[src/rtl/stream_mac_neuron.sv]
// Streaming multiply-accumulate neuron: N_INPUTS (activation, weight) beats plus a bias,
// rescaled and saturated to OUT_W. Define STREAM_MAC_RELU_EN to clamp negative sums to zero.
module stream_mac_neuron #(
    parameter int DATA_W     = 8,
    parameter int WEIGHT_W   = 8,
    parameter int N_INPUTS   = 16,
    parameter int ACC_W      = DATA_W + WEIGHT_W + $clog2(N_INPUTS) + 1,
    parameter int OUT_W      = 16,
    parameter int FRAC_SHIFT = 0
) (
    input  logic                clk,
    input  logic                rst_n,
    input  logic                in_valid,
    output logic                in_ready,
    input  logic [DATA_W-1:0]   in_data,
    input  logic [WEIGHT_W-1:0] in_weight,
    input  logic [ACC_W-1:0]    bias,
    output logic                out_valid,
    input  logic                out_ready,
    output logic [OUT_W-1:0]    out_data,
    output logic                out_sat
);

    localparam int PROD_W = DATA_W + WEIGHT_W;
    localparam int CNT_W  = (N_INPUTS > 1) ? $clog2(N_INPUTS) : 1;
    localparam int EXT_W  = ((ACC_W > OUT_W) ? ACC_W : OUT_W) + 1;

    localparam logic [CNT_W-1:0] CNT_LAST = CNT_W'(N_INPUTS - 1);
    localparam logic signed [EXT_W-1:0] OUT_MAX =
        {{(EXT_W - OUT_W + 1){1'b0}}, {(OUT_W - 1){1'b1}}};
    localparam logic signed [EXT_W-1:0] OUT_MIN =
        {{(EXT_W - OUT_W + 1){1'b1}}, {(OUT_W - 1){1'b0}}};

    typedef enum logic [1:0] {
        S_IDLE,
        S_ACCUM,
        S_OUT
    } state_t;

    state_t                    state_q, state_d;
    logic        [CNT_W-1:0]   cnt_q, cnt_d;
    logic signed [ACC_W-1:0]   acc_q, acc_d;
    logic        [OUT_W-1:0]   out_data_q, out_data_d;
    logic                      out_sat_q, out_sat_d;

    logic                      beat;
    logic                      first_beat;
    logic                      last_beat;
    logic signed [PROD_W-1:0]  prod;
    logic signed [ACC_W-1:0]   prod_ext;
    logic signed [ACC_W-1:0]   acc_base;
    logic signed [ACC_W-1:0]   acc_next;
    logic signed [ACC_W-1:0]   acc_shift;
    logic signed [EXT_W-1:0]   s_ext;
    logic        [OUT_W-1:0]   fin_data;
    logic                      fin_sat;

    // A pending result only blocks input while downstream is stalled, so the
    // output handshake and the next vector's first beat can share one cycle.
    assign in_ready  = (state_q != S_OUT) || out_ready;
    assign beat      = in_valid && in_ready;
    assign out_valid = (state_q == S_OUT);
    assign out_data  = out_data_q;
    assign out_sat   = out_sat_q;

    // Any beat outside ACCUM starts a new vector (from OUT it implies out_ready).
    assign first_beat = (state_q != S_ACCUM);
    assign last_beat  = (N_INPUTS == 1) || ((state_q == S_ACCUM) && (cnt_q == CNT_LAST));

    assign prod     = $signed(in_data) * $signed(in_weight);
    assign prod_ext = ACC_W'(prod);
    assign acc_base = first_beat ? $signed(bias) : acc_q;
    assign acc_next = acc_base + prod_ext;

    assign acc_shift = acc_next >>> FRAC_SHIFT;

    always_comb begin
        s_ext    = {{(EXT_W - ACC_W){acc_shift[ACC_W-1]}}, acc_shift};
`ifdef STREAM_MAC_RELU_EN
        if (s_ext[EXT_W-1]) begin
            s_ext = '0;
        end
`endif
        fin_data = s_ext[OUT_W-1:0];
        fin_sat  = 1'b0;
        if (s_ext > OUT_MAX) begin
            fin_data = OUT_MAX[OUT_W-1:0];
            fin_sat  = 1'b1;
        end else if (s_ext < OUT_MIN) begin
            fin_data = OUT_MIN[OUT_W-1:0];
            fin_sat  = 1'b1;
        end
    end

    // NOTE: every always_comb target gets a default first so no path leaves it
    // unassigned; otherwise synthesis infers a latch to hold the old value.
    always_comb begin
        state_d    = state_q;
        cnt_d      = cnt_q;
        acc_d      = acc_q;
        out_data_d = out_data_q;
        out_sat_d  = out_sat_q;

        if ((state_q == S_OUT) && out_ready) begin
            state_d = S_IDLE;
        end

        if (beat) begin
            acc_d   = acc_next;
            cnt_d   = first_beat ? CNT_W'(1) : cnt_q + CNT_W'(1);
            state_d = S_ACCUM;
            if (last_beat) begin
                state_d    = S_OUT;
                cnt_d      = '0;
                out_data_d = fin_data;
                out_sat_d  = fin_sat;
            end
        end
    end

    // NOTE: the accumulator is reset with the rest of the state so an aborted
    // vector leaves no trace; it is a single register, not a memory array.
    always_ff @(posedge clk or negedge rst_n) begin
        if (!rst_n) begin
            state_q    <= S_IDLE;
            cnt_q      <= '0;
            acc_q      <= '0;
            out_data_q <= '0;
            out_sat_q  <= 1'b0;
        end else begin
            // NOTE: non-blocking assignments so every register samples the
            // pre-edge values regardless of statement order.
            state_q    <= state_d;
            cnt_q      <= cnt_d;
            acc_q      <= acc_d;
            out_data_q <= out_data_d;
            out_sat_q  <= out_sat_d;
        end
    end

endmodule
[config.mk]
export PLATFORM = ihp-sg13g2
export DESIGN_NAME = stream_mac_neuron
export DESIGN_NICKNAME = d
export VERILOG_FILES = /design/src/rtl/stream_mac_neuron.sv
export SDC_FILE = /design/constraint.sdc
export NUM_CORES = 1
export LEC_CHECK = 0
export BUFFER_PORTS_ARGS = -buffer_cell sg13g2_buf_2
export CORE_UTILIZATION = 40
export DETAILED_ROUTE_END_ITERATION = 10
export PLACE_DENSITY_LB_ADDON = 0.1
export SLEW_MARGIN = 20
export SYNTH_ARGS = -nofsm -noshare
export SYNTH_HDL_FRONTEND = slang
export SYNTH_SLANG_ARGS = --single-unit
[constraint.sdc]
create_clock -name clk -period 6 [get_ports clk]
set_input_delay 1.2 -clock clk [delete_from_list [all_inputs] [get_ports clk]]
set_output_delay 1.2 -clock clk [all_outputs]
set_load 0.01 [all_outputs]
==> results.md, run 1 <==
- Setup TNS: 0 ns
- Core ar.: 32100 µm²
- RSZ-0062 raised after global routing: no
- Startpoint types: input pin
- Synthesized area per cell: 12.0 µm²
- Row Count: 47
- Share of post-route cells with drive strength above 1: 0.0857
- Top cell type's share of synthesized area: 0.163
- Sink Count: 44
- Max Slew Vio Count: 0
- Ports: 60
- First-pass GRT wire length: 43400 µm
- Reg-to-Reg End: out_data[1]$_DFFE_PN0P_
- Cells resized by post-CTS repair: 0
- Die area: 46900 µm²
- Clk_skew: 0.00146 ns
- Post-Syn Instances: 1096
- Tightest Hold Check Type: reg2reg
- Initial DRT Pass Iterations: 4
- Starting density of the core: 0.411
- Die height: around 220 µm
- Core Util, Final: 0.418
- Well-Tap Cells: 0
- Detailed Place HPWL: ~23000 µm
- Largest net degree at the start of global routing: 9
- Setup-failing EPs final: 0
- WL/cell: ~24 µm
- Required time worst endpoint: 6.05 ns
- Remaining global-route overflow: 0
- I/O Buffers: 59
- WS Path Type: in2reg
- Drt initial violations: 264
- Largest area contributor in the netlist: dfrbpq_1
- Vias: 7205
- Clk pin slew, worst setup/hold paths: around 0.03 ns
- Pins over their fanout limit: 0
- Cts bufs inserted: 9
- Post-CTS setup buffer count: 0
- Synth cell count leaders: nand2_1, o21ai_1, xnor2_1
- Number of global-route vias before repair: a little over 7000
- Worst skew pair latency: 0.17 ns
- Antenna diodes: 0
- DRC: 0
- Hold Crit Start: acc_q[18]$_DFFE_PN0P_
- Post-layout min period: 5.25 ns
- CP endpoint kind: register
- CTS Buffer Depth: 2
- Hold-critical path depth: 2
- Area growth, synth to finish: 1.91%
- Yosys cell types: 38
- Critical Path AT: 5.30 ns
- Sequential share of the synthesized area: 0.163
- Synth Flop Type: dfrbpq_1
- Initial antenna violation count: 0
- Post-synthesis cell area: 13200 µm²
- Final Routed Wirelength: 27100 µm
- Flop-to-flop setup slack: 1.40 ns
- Worst r2r src: state_q[1]$_DFFE_PN0P_
- Clk root buf: buf_8
- All-layer global routing usage: 0.0754
- Synth top area cells: dfrbpq_1, xnor2_1, o21ai_1
- Syn. warnings: 1
- Final period utilization: 0.876
- Global placer's final weighted congestion: 0.492
- Fmax achieved: 0.190 GHz
- Slew @ Worst Pin: 0.610 ns
- Max-cap viol count: 0
- H-tree levels: 3
- Width of the die: 217 µm
- Hold Vio Cnt, Final: 0
- Status: complete, no violations
- Hold buffers post-CTS: 0
- Remaining antenna violation count: 0
- Most frequent cell after synthesis: nand2_1
- Hold Path Sink: acc_q[18]$_DFFE_PN0P_
- Final net count: 1182
- Avg Vias per Cell: 6.30
- Synth Net Count: 1137
- FF-to-FF path depth: 23
- Worst slew margin: 0.757
- Crit Path Max Fanout: 8
- Yosys reg bits: 44
- TritonCTS clock tree: built
critical path: stages:
cell and delay (ns):
buf_2 0.05, buf_1 0.15, and2_2 0.16, xnor2_1 0.13, xor2_1 0.27, mux2_1 0.22
a221oi_1 0.18, or3_1 0.17, nand2_1 0.09, a221oi_1 0.37, nand3_1 0.16, a221oi_1 0.16
nor3_1 0.10, a221oi_1 0.30, a21o_1 0.19, a21o_1 0.13, mux2_1 0.17, nor4_2 0.15
xnor2_1 0.23, nor2b_2 0.07, o21ai_1 0.33, buf_2 0.24, o21ai_1 0.07
routing by layer:
layer,routed length [µm],global-route usage
Metal4,412,0
Metal3,13500,0.137
Metal2,13100,0.168
Metal5,18,0
placed cells by master (no fill, tap or decap):
cell type / synthesis / routed
nand2_1: 147 / 147
o21ai_1: 146 / 146
xnor2_1: 112 / 112
nor2_1: 74 / 74
a21oi_1: 68 / 68
buf_1: 48 / 66
buf_2: 20 / 61
xor2_1: 47 / 47
dfrbpq_1: 44 / 44
mux2_1: 43 / 43
nand3_1: 40 / 40
inv_1: 27 / 31
a21o_1: 29 / 29
and2_1: 28 / 28
or2_1: 26 / 26
nand2b_1: 22 / 22
a22oi_1: 20 / 20
a221oi_1: 19 / 19
nor3_1: 17 / 17
a21oi_2: 17 / 17
nor2b_1: 14 / 14
nand4_1: 12 / 12
or3_1: 12 / 12
and3_1: 9 / 9
buf_8: 10 / 9
nor4_1: 7 / 7
nand3b_1: 6 / 6
and4_1: 5 / 5
nor4_2: 3 / 3
nand2b_2: 2 / 2
nor2b_2: 2 / 2
nand2_2: 1 / 1
and2_2: 1 / 1
nor2_2: 1 / 1
or4_1: 1 / 1
mux2_2: 1 / 1
registers in the layout, indices dropped and copies added (netlist names):
name and count:
out_sat 1, acc_q 21, out_data 16, state_q 2
cnt_q 4
kinds of logic (layout without fill, tap and decap cells):
family | count (synthesis) | count (layout) | synth area share
AND/OR/NAND/NOR | 430 | 430 | 0.282
AO/OA/AOI/OAI | 299 | 299 | 0.231
XOR/XNOR | 159 | 159 | 0.175
buffers and inverters | 120 | 167 | 0.0880
multiplexers | 44 | 44 | 0.0606
flip-flops | 44 | 44 | 0.163
final cells by class:
class                           count  area [µm²]
Multi-Input combinational cell    932        9880
Timing Repair Buffer              127        1030
Clock buffer                        9         212
Fill cell                        2128       18700
Inverter                           27         147
Sequential cell                    44        2160
Clock inverter                      4        21.8
per-stage QoR:
stage          worst slack [ns]  hold WS (ns)  instances  cell area [µm²]
3_3_place_gp              0.639         0.273       1130            13200
5_1_grt                   0.304         0.295       1143            13500
3_5_place_dp              0.520         0.276       1130            13200
4_1_cts                   0.718         0.284       1143            13500
2_1_floorplan              1.65         0.262       1096            13200
6_report                  0.745         0.282       1143            13500
worst max path at each step:
stage	startpoint	end	slack [ns]	cells past startpoint
2_1_floorplan	in_weight[3]	out_data[12]$_DFFE_PN0P_	1.65	24
3_3_place_gp	in_weight[1]	out_data[1]$_DFFE_PN0P_	0.64	22
3_5_place_dp	in_weight[3]	out_data[7]$_DFFE_PN0P_	0.52	23
4_1_cts	in_weight[3]	out_data[7]$_DFFE_PN0P_	0.72	23
5_1_grt	in_weight[1]	out_data[2]$_DFFE_PN0P_	0.30	22
6_report	in_weight[3]	out_data[1]$_DFFE_PN0P_	0.75	23
Power of run 1 is not shown: default switching activity piles up to over one toggle a cycle in this logic, so the estimate is an artifact.
==> run 2: changes to the inputs <==
--- a/config.mk
+++ b/config.mk
@@ -7,8 +7,10 @@
 export LEC_CHECK = 0
 export BUFFER_PORTS_ARGS = -buffer_cell sg13g2_buf_2
 export CORE_UTILIZATION = 40
+export CTS_BUF_LIST = sg13g2_buf_16
 export DETAILED_ROUTE_END_ITERATION = 10
 export PLACE_DENSITY_LB_ADDON = 0.1
+export SKIP_LAST_GASP = 1
 export SLEW_MARGIN = 20
 export SYNTH_ARGS = -nofsm -noshare
 export SYNTH_HDL_FRONTEND = slang
==> results.md, run 2 (synthesis gave the netlist of run 1 again) <==
- Global placer's final weighted congestion: 0.492
- Max-cap viol count: 0
- Sink Count: 44
- RSZ-0062 raised after global routing: no
- TritonCTS clock tree: built
- Core ar.: about 32000 µm²
- Fmax achieved: 0.190 GHz
- Initial antenna violation count: 0
- Max reg flops: 21
- Slew @ Worst Pin: 0.641 ns
- Max Slew Vio Count: 0
- Well-Tap Cells: 0
- Worst slew margin: 0.745
- Post-CTS setup buffer count: 0
- Vias: 7206
- Antenna diodes: 0
- Cts bufs inserted: 9
- Flop-to-flop setup slack: 1.39 ns
- DRC: 0
- Width of the die: 217 µm
- PnR worst setup slack: 0.734 ns
- Cells resized by post-CTS repair: 0
- Starting density of the core: 0.411
- FF-to-FF path depth: 23
- H-tree levels: 3
- WL/cell: 23.6 µm
- I/O Buffers: 59
- Final period utilization: 0.878
- Worst r2r src: state_q[1]$_DFFE_PN0P_
- Biggest register: acc_q
- Tightest Hold Check Type: reg2reg
- Ports: 60
- Clk root buf: buf_16
- Hold-critical path depth: 2
- Hold Vio Cnt, Final: 0
- Critical Path AT: 5.30 ns
- WS Path Type: in2reg
- Most common cell after layout, fill and taps aside: nand2_1
- Detailed Place HPWL: 22800 µm
- Hold Path Sink: acc_q[18]$_DFFE_PN0P_
- Startpoint types: input pin
- Drt initial violations: 292
- Remaining global-route overflow: 0
- Final net count: 1182
- Row Count: between 40 and 50
- Setup WS pre-CTS: 0.520 ns
- Metal4 wire len: 539 µm
- Metal3 wire length: roughly 14000 µm
- Remaining antenna violation count: 0
- All-layer global routing usage: 0.0753
- Hold Crit Start: acc_q[18]$_DFFE_PN0P_
- Clk pin slew, worst setup/hold paths: roughly 0.02 ns
- Avg Vias per Cell: 6.30
- Final Routed Wirelength: 27000 µm
- Worst skew pair latency: 0.16 ns
- Crit Path Max Fanout: 8
- Setup-failing EPs final: 0
- Largest net degree at the start of global routing: 9
- Clk_skew: 0.00294 ns
- First-pass GRT wire length: 43400 µm
- Wl on Metal2: 12900 µm
- Die area: 46900 µm²
- Commonest cells after routing, fill and taps aside: nand2_1, o21ai_1, xnor2_1, nor2_1, a21oi_1
- CTS Buffer Depth: 2
- Core Util, Final: 0.425
- Status: complete, no violations
- Share of post-route cells with drive strength above 1: 0.0857
- Reg-to-Reg End: out_data[4]$_DFFE_PN0P_
- Fin Hold WS: 0.281 ns
- Hold buffers post-CTS: 0
- Required time worst endpoint: 6.04 ns
- Post-layout min period: ~5.3 ns
- Area growth, synth to finish: 3.39%
- Die height: 217 µm
- Setup TNS: 0 ns
- Initial DRT Pass Iterations: 4
- Number of global-route vias before repair: between 7000 and 8000
- Pins over their fanout limit: 0
- CP endpoint kind: register
==> run 2: cell count changes in the layout (fill, tap and decap cells not counted) <==
cell    delta
buf_16     +9
buf_8      -9
==> run 2: final cells by class <==
| class | count | area (µm²) |
|---|---|---|
| fill | 2112 | 18500 |
| multi-input combinational | 932 | 9880 |
| sequential | 44 | 2160 |
| timing repair buffer | 127 | 1030 |
| clock buffer | 9 | 408 |
| inverter | 27 | 147 |
| clock inverter | 4 | 21.8 |
==> run 2: how the worst max path moves through the flow <==
stage                            start  cells after the start                       end  slack, ns
after floorplan           in_weight[3]                     24  out_data[12]$_DFFE_PN0P_       1.65
after global placement    in_weight[1]                     22   out_data[1]$_DFFE_PN0P_       0.64
after detailed placement  in_weight[3]                     23   out_data[7]$_DFFE_PN0P_       0.52
after CTS                 in_weight[3]                     23   out_data[7]$_DFFE_PN0P_       0.71
after global routing      in_weight[1]                     22   out_data[2]$_DFFE_PN0P_       0.30
final                     in_weight[3]                     23   out_data[7]$_DFFE_PN0P_       0.73
==> run 2: through the flow <==
stage          cell area [µm²]  std cells
6_report                 13600       1143
4_1_cts                  13600       1143
5_1_grt                  13600       1143
2_1_floorplan            13200       1096
3_5_place_dp             13200       1130
3_3_place_gp             13200       1130
==> run 2: critical path, cell delays in order <==
cell and delay [ns]:
buf_2 0.05, buf_1 0.15, and2_2 0.16, xnor2_1 0.13, xor2_1 0.27, mux2_1 0.22
a221oi_1 0.18, or3_1 0.17, nand2_1 0.09, a221oi_1 0.38, nand3_1 0.16, a221oi_1 0.16
nor3_1 0.10, a221oi_1 0.30, a21o_1 0.19, a21o_1 0.13, mux2_1 0.17, nor4_2 0.15
xnor2_1 0.23, nor2b_2 0.07, o21ai_1 0.32, buf_2 0.23, o21ai_1 0.07
==> run 2: per-layer routing <==
metal / vias to the layer above / share of wire / global-route usage
Metal1: 3862 / - / -
Metal2: 3274 / 0.48 / 0.166
Metal3: 70 / 0.50 / 0.137
Metal4: 0 / 0.020 / 0
Metal5: - / 0 / 0
Power of run 2 is left out for the same reason.
==> run 3: changes to the inputs <==
--- a/config.mk
+++ b/config.mk
@@ -5,6 +5,7 @@
 export SDC_FILE = /design/constraint.sdc
 export NUM_CORES = 1
 export LEC_CHECK = 0
+export ABC_AREA = 1
 export BUFFER_PORTS_ARGS = -buffer_cell sg13g2_buf_2
 export CORE_UTILIZATION = 40
 export CTS_BUF_LIST = sg13g2_buf_16
==> results.md, run 3 <==
- Most frequent cell after synthesis: nand2_1
- Slew @ Worst Pin: about 0.41 ns
- Clk pin slew, worst setup/hold paths: 0.02 ns
- Synth top area cells: dfrbpq_1, xnor2_1, nand2_1
- Yosys cell types: 29
- Initial antenna violation count: 0
- Worst r2r src: state_q[1]$_DFFE_PN0P_
- Syn. warnings: 1
- Commonest cells after routing, fill and taps aside: nand2_1, xnor2_1, inv_1, nor2_1, xor2_1
- Core Util, Final: 0.432
- Post-layout min period: 4.80 ns
- Cells resized by post-CTS repair: 0
- Sequential share of the synthesized area: 0.187
- Synth Flop Type: dfrbpq_1
- All-layer global routing usage: 0.0697
- Width of the die: 205 µm
- Hold Vio Cnt, Final: 0
- RSZ-0062 raised after global routing: no
- Startpoint types: input pin
- Worst slew margin: 0.836
- Largest net degree at the start of global routing: 9
- DP Area: 11800 µm²
- Starting density of the core: 0.409
- Complex-gate fraction of the synthesized area: 0.114
- WS Path Type: in2reg
- Detailed Place HPWL: 18700 µm
- Core ar.: approximately 28000 µm²
- Largest area contributor in the netlist: dfrbpq_1
- DP Cell Count: 1059
- Final period utilization: 0.799
- Setup TNS: 0 ns
- Vias: roughly 5800
- Well-Tap Cells: 0
- Area growth, synth to finish: 5.68%
- Remaining global-route overflow: 0
- Post-synthesis simple-gate area fraction: 0.353
- Max reg flops: 21
- FF-to-FF path depth: 32
- Die height: 205 µm
- Top cell type's share of synthesized area: 0.187
- Mux cell area share after synthesis: 0.0157
- Antenna diodes: 0
- Hold Crit Start: cnt_q[1]$_DFFE_PN0P_
- Pins over their fanout limit: 0
- Synthesized area per cell: 11.6 µm²
- Hold-critical path depth: 2
- Status: complete, no violations
- Avg Vias per Cell: 5.40
- Synth Net Count: just over 1000
- Hold buffers post-CTS: 0
- DRC: 0
- Hold Path Sink: cnt_q[1]$_DFFE_PN0P_
- Largest family of logic cells by synthesized area: simple AND/OR/NAND/NOR gates
- Reg-to-Reg End: out_data[5]$_DFFE_PN0P_
- Sink Count: 44
- Crit Path Max Fanout: 8
- I/O Buffers: between 50 and 60
- Row Count: 44
- Critical Path AT: slightly below 5 ns
- Xor/xnor cell area share of the yosys netlist: 0.225
- Fmax achieved: about 0.21 GHz
- Setup-failing EPs final: 0
- Post-Syn Instances: between 900 and 1000
- Post-CTS setup buffer count: 0
- First-pass GRT wire length: roughly 35000 µm
- Ports: 60
- CP most frequent cell: nand2_2
- Filler instances: 1893
- Post-synthesis cell area: about 12000 µm²
- Global placer's final weighted congestion: 0.513
- Final net count: 1111
- Max-cap viol count: 0
- Final Routed Wirelength: 21400 µm
- Most common cell after layout, fill and taps aside: nand2_1
- Flop-to-flop setup slack: 2.07 ns
- Post-Layout Cell Count: 1072
- Max stage delay on crit path: 0.23 ns
- CP max-delay cell: buf_1
- Max Slew Vio Count: 0
- Initial DRT Pass Iterations: 4
- Remaining antenna violation count: 0
- Final Cell Area: 12200 µm²
- Yosys reg bits: 44
- Clk_skew: 0.00360 ns
- Share of post-route cells with drive strength above 1: 0.156
- WL/cell: 20.0 µm
- Cts bufs inserted: 9
- Die area: roughly 42000 µm²
- CTS Buffer Depth: 2
- Clk root buf: buf_16
- Worst skew pair latency: 0.16 ns
- CP endpoint kind: register
- Drt initial violations: 177
- Synth cell count leaders: nand2_1, xnor2_1, inv_1
- TritonCTS clock tree: built
- H-tree levels: 3
- Required time worst endpoint: between 6 and 7 ns
- Tightest Hold Check Type: reg2reg
- Number of global-route vias before repair: 6018
- Biggest register: acc_q
## run 3: worst max path at each step
stage / start / slack [ns] / end / cells after the start
after floorplan: in_data[1] / 1.99 / out_data[10]$_DFFE_PN0P_ / 31
after global placement: in_data[2] / 1.02 / out_data[1]$_DFFE_PN0P_ / 36
after detailed placement: in_data[2] / 1.01 / out_data[3]$_DFFE_PN0P_ / 36
after CTS: in_data[2] / 1.20 / out_data[3]$_DFFE_PN0P_ / 36
after global routing: in_data[4] / 0.76 / out_data[1]$_DFFE_PN0P_ / 41
final: in_data[2] / 1.20 / out_data[5]$_DFFE_PN0P_ / 36
## run 3: critical path: cells and delay by family
family                    cells  cell delay, ns
xor gates and xnor gates      4            0.69
buffers and inverters         4            0.69
AOI/OAI and AO/OA             3            0.34
and+or+nand+nor              25            1.93
## run 3: kinds of logic after synthesis
logic type / count (synthesis)
AOI/OAI and AO/OA: 132
xor gates and xnor gates: 179
buffers and inverters: 143
DFF: 44
muxes: 10
and+or+nand+nor: 487
## run 3: metrics by stage
step                setup slack, ns  hold WS [ns]
floorplan                      1.99         0.261
global placement               1.02         0.273
detailed placement             1.01         0.279
CTS                            1.20         0.285
global route                  0.755         0.301
finish                         1.20         0.282
## run 3: layout make-up
cell class | instances | area, µm² | area share
Clock inverter | 4 | 21.8 | 0.00179
Clock buffer | 9 | 408 | 0.0335
Timing Repair Buffer | 98 | 818 | 0.0672
Inverter | 109 | 608 | 0.0499
Multi-Input combinational cell | 808 | 8170 | 0.671
Sequential cell | 44 | 2160 | 0.177
## run 3: metal layers
| layer | vias to the layer above | wire (µm) | global-route usage |
|---|---|---|---|
| Metal5 | - | 0 | 0 |
| Metal4 | 0 | 103 | 0 |
| Metal3 | 26 | 10000 | 0.119 |
| Metal2 | 2489 | 11300 | 0.165 |
| Metal1 | 3276 | - | - |
Power of run 3 is left out for the same reason.
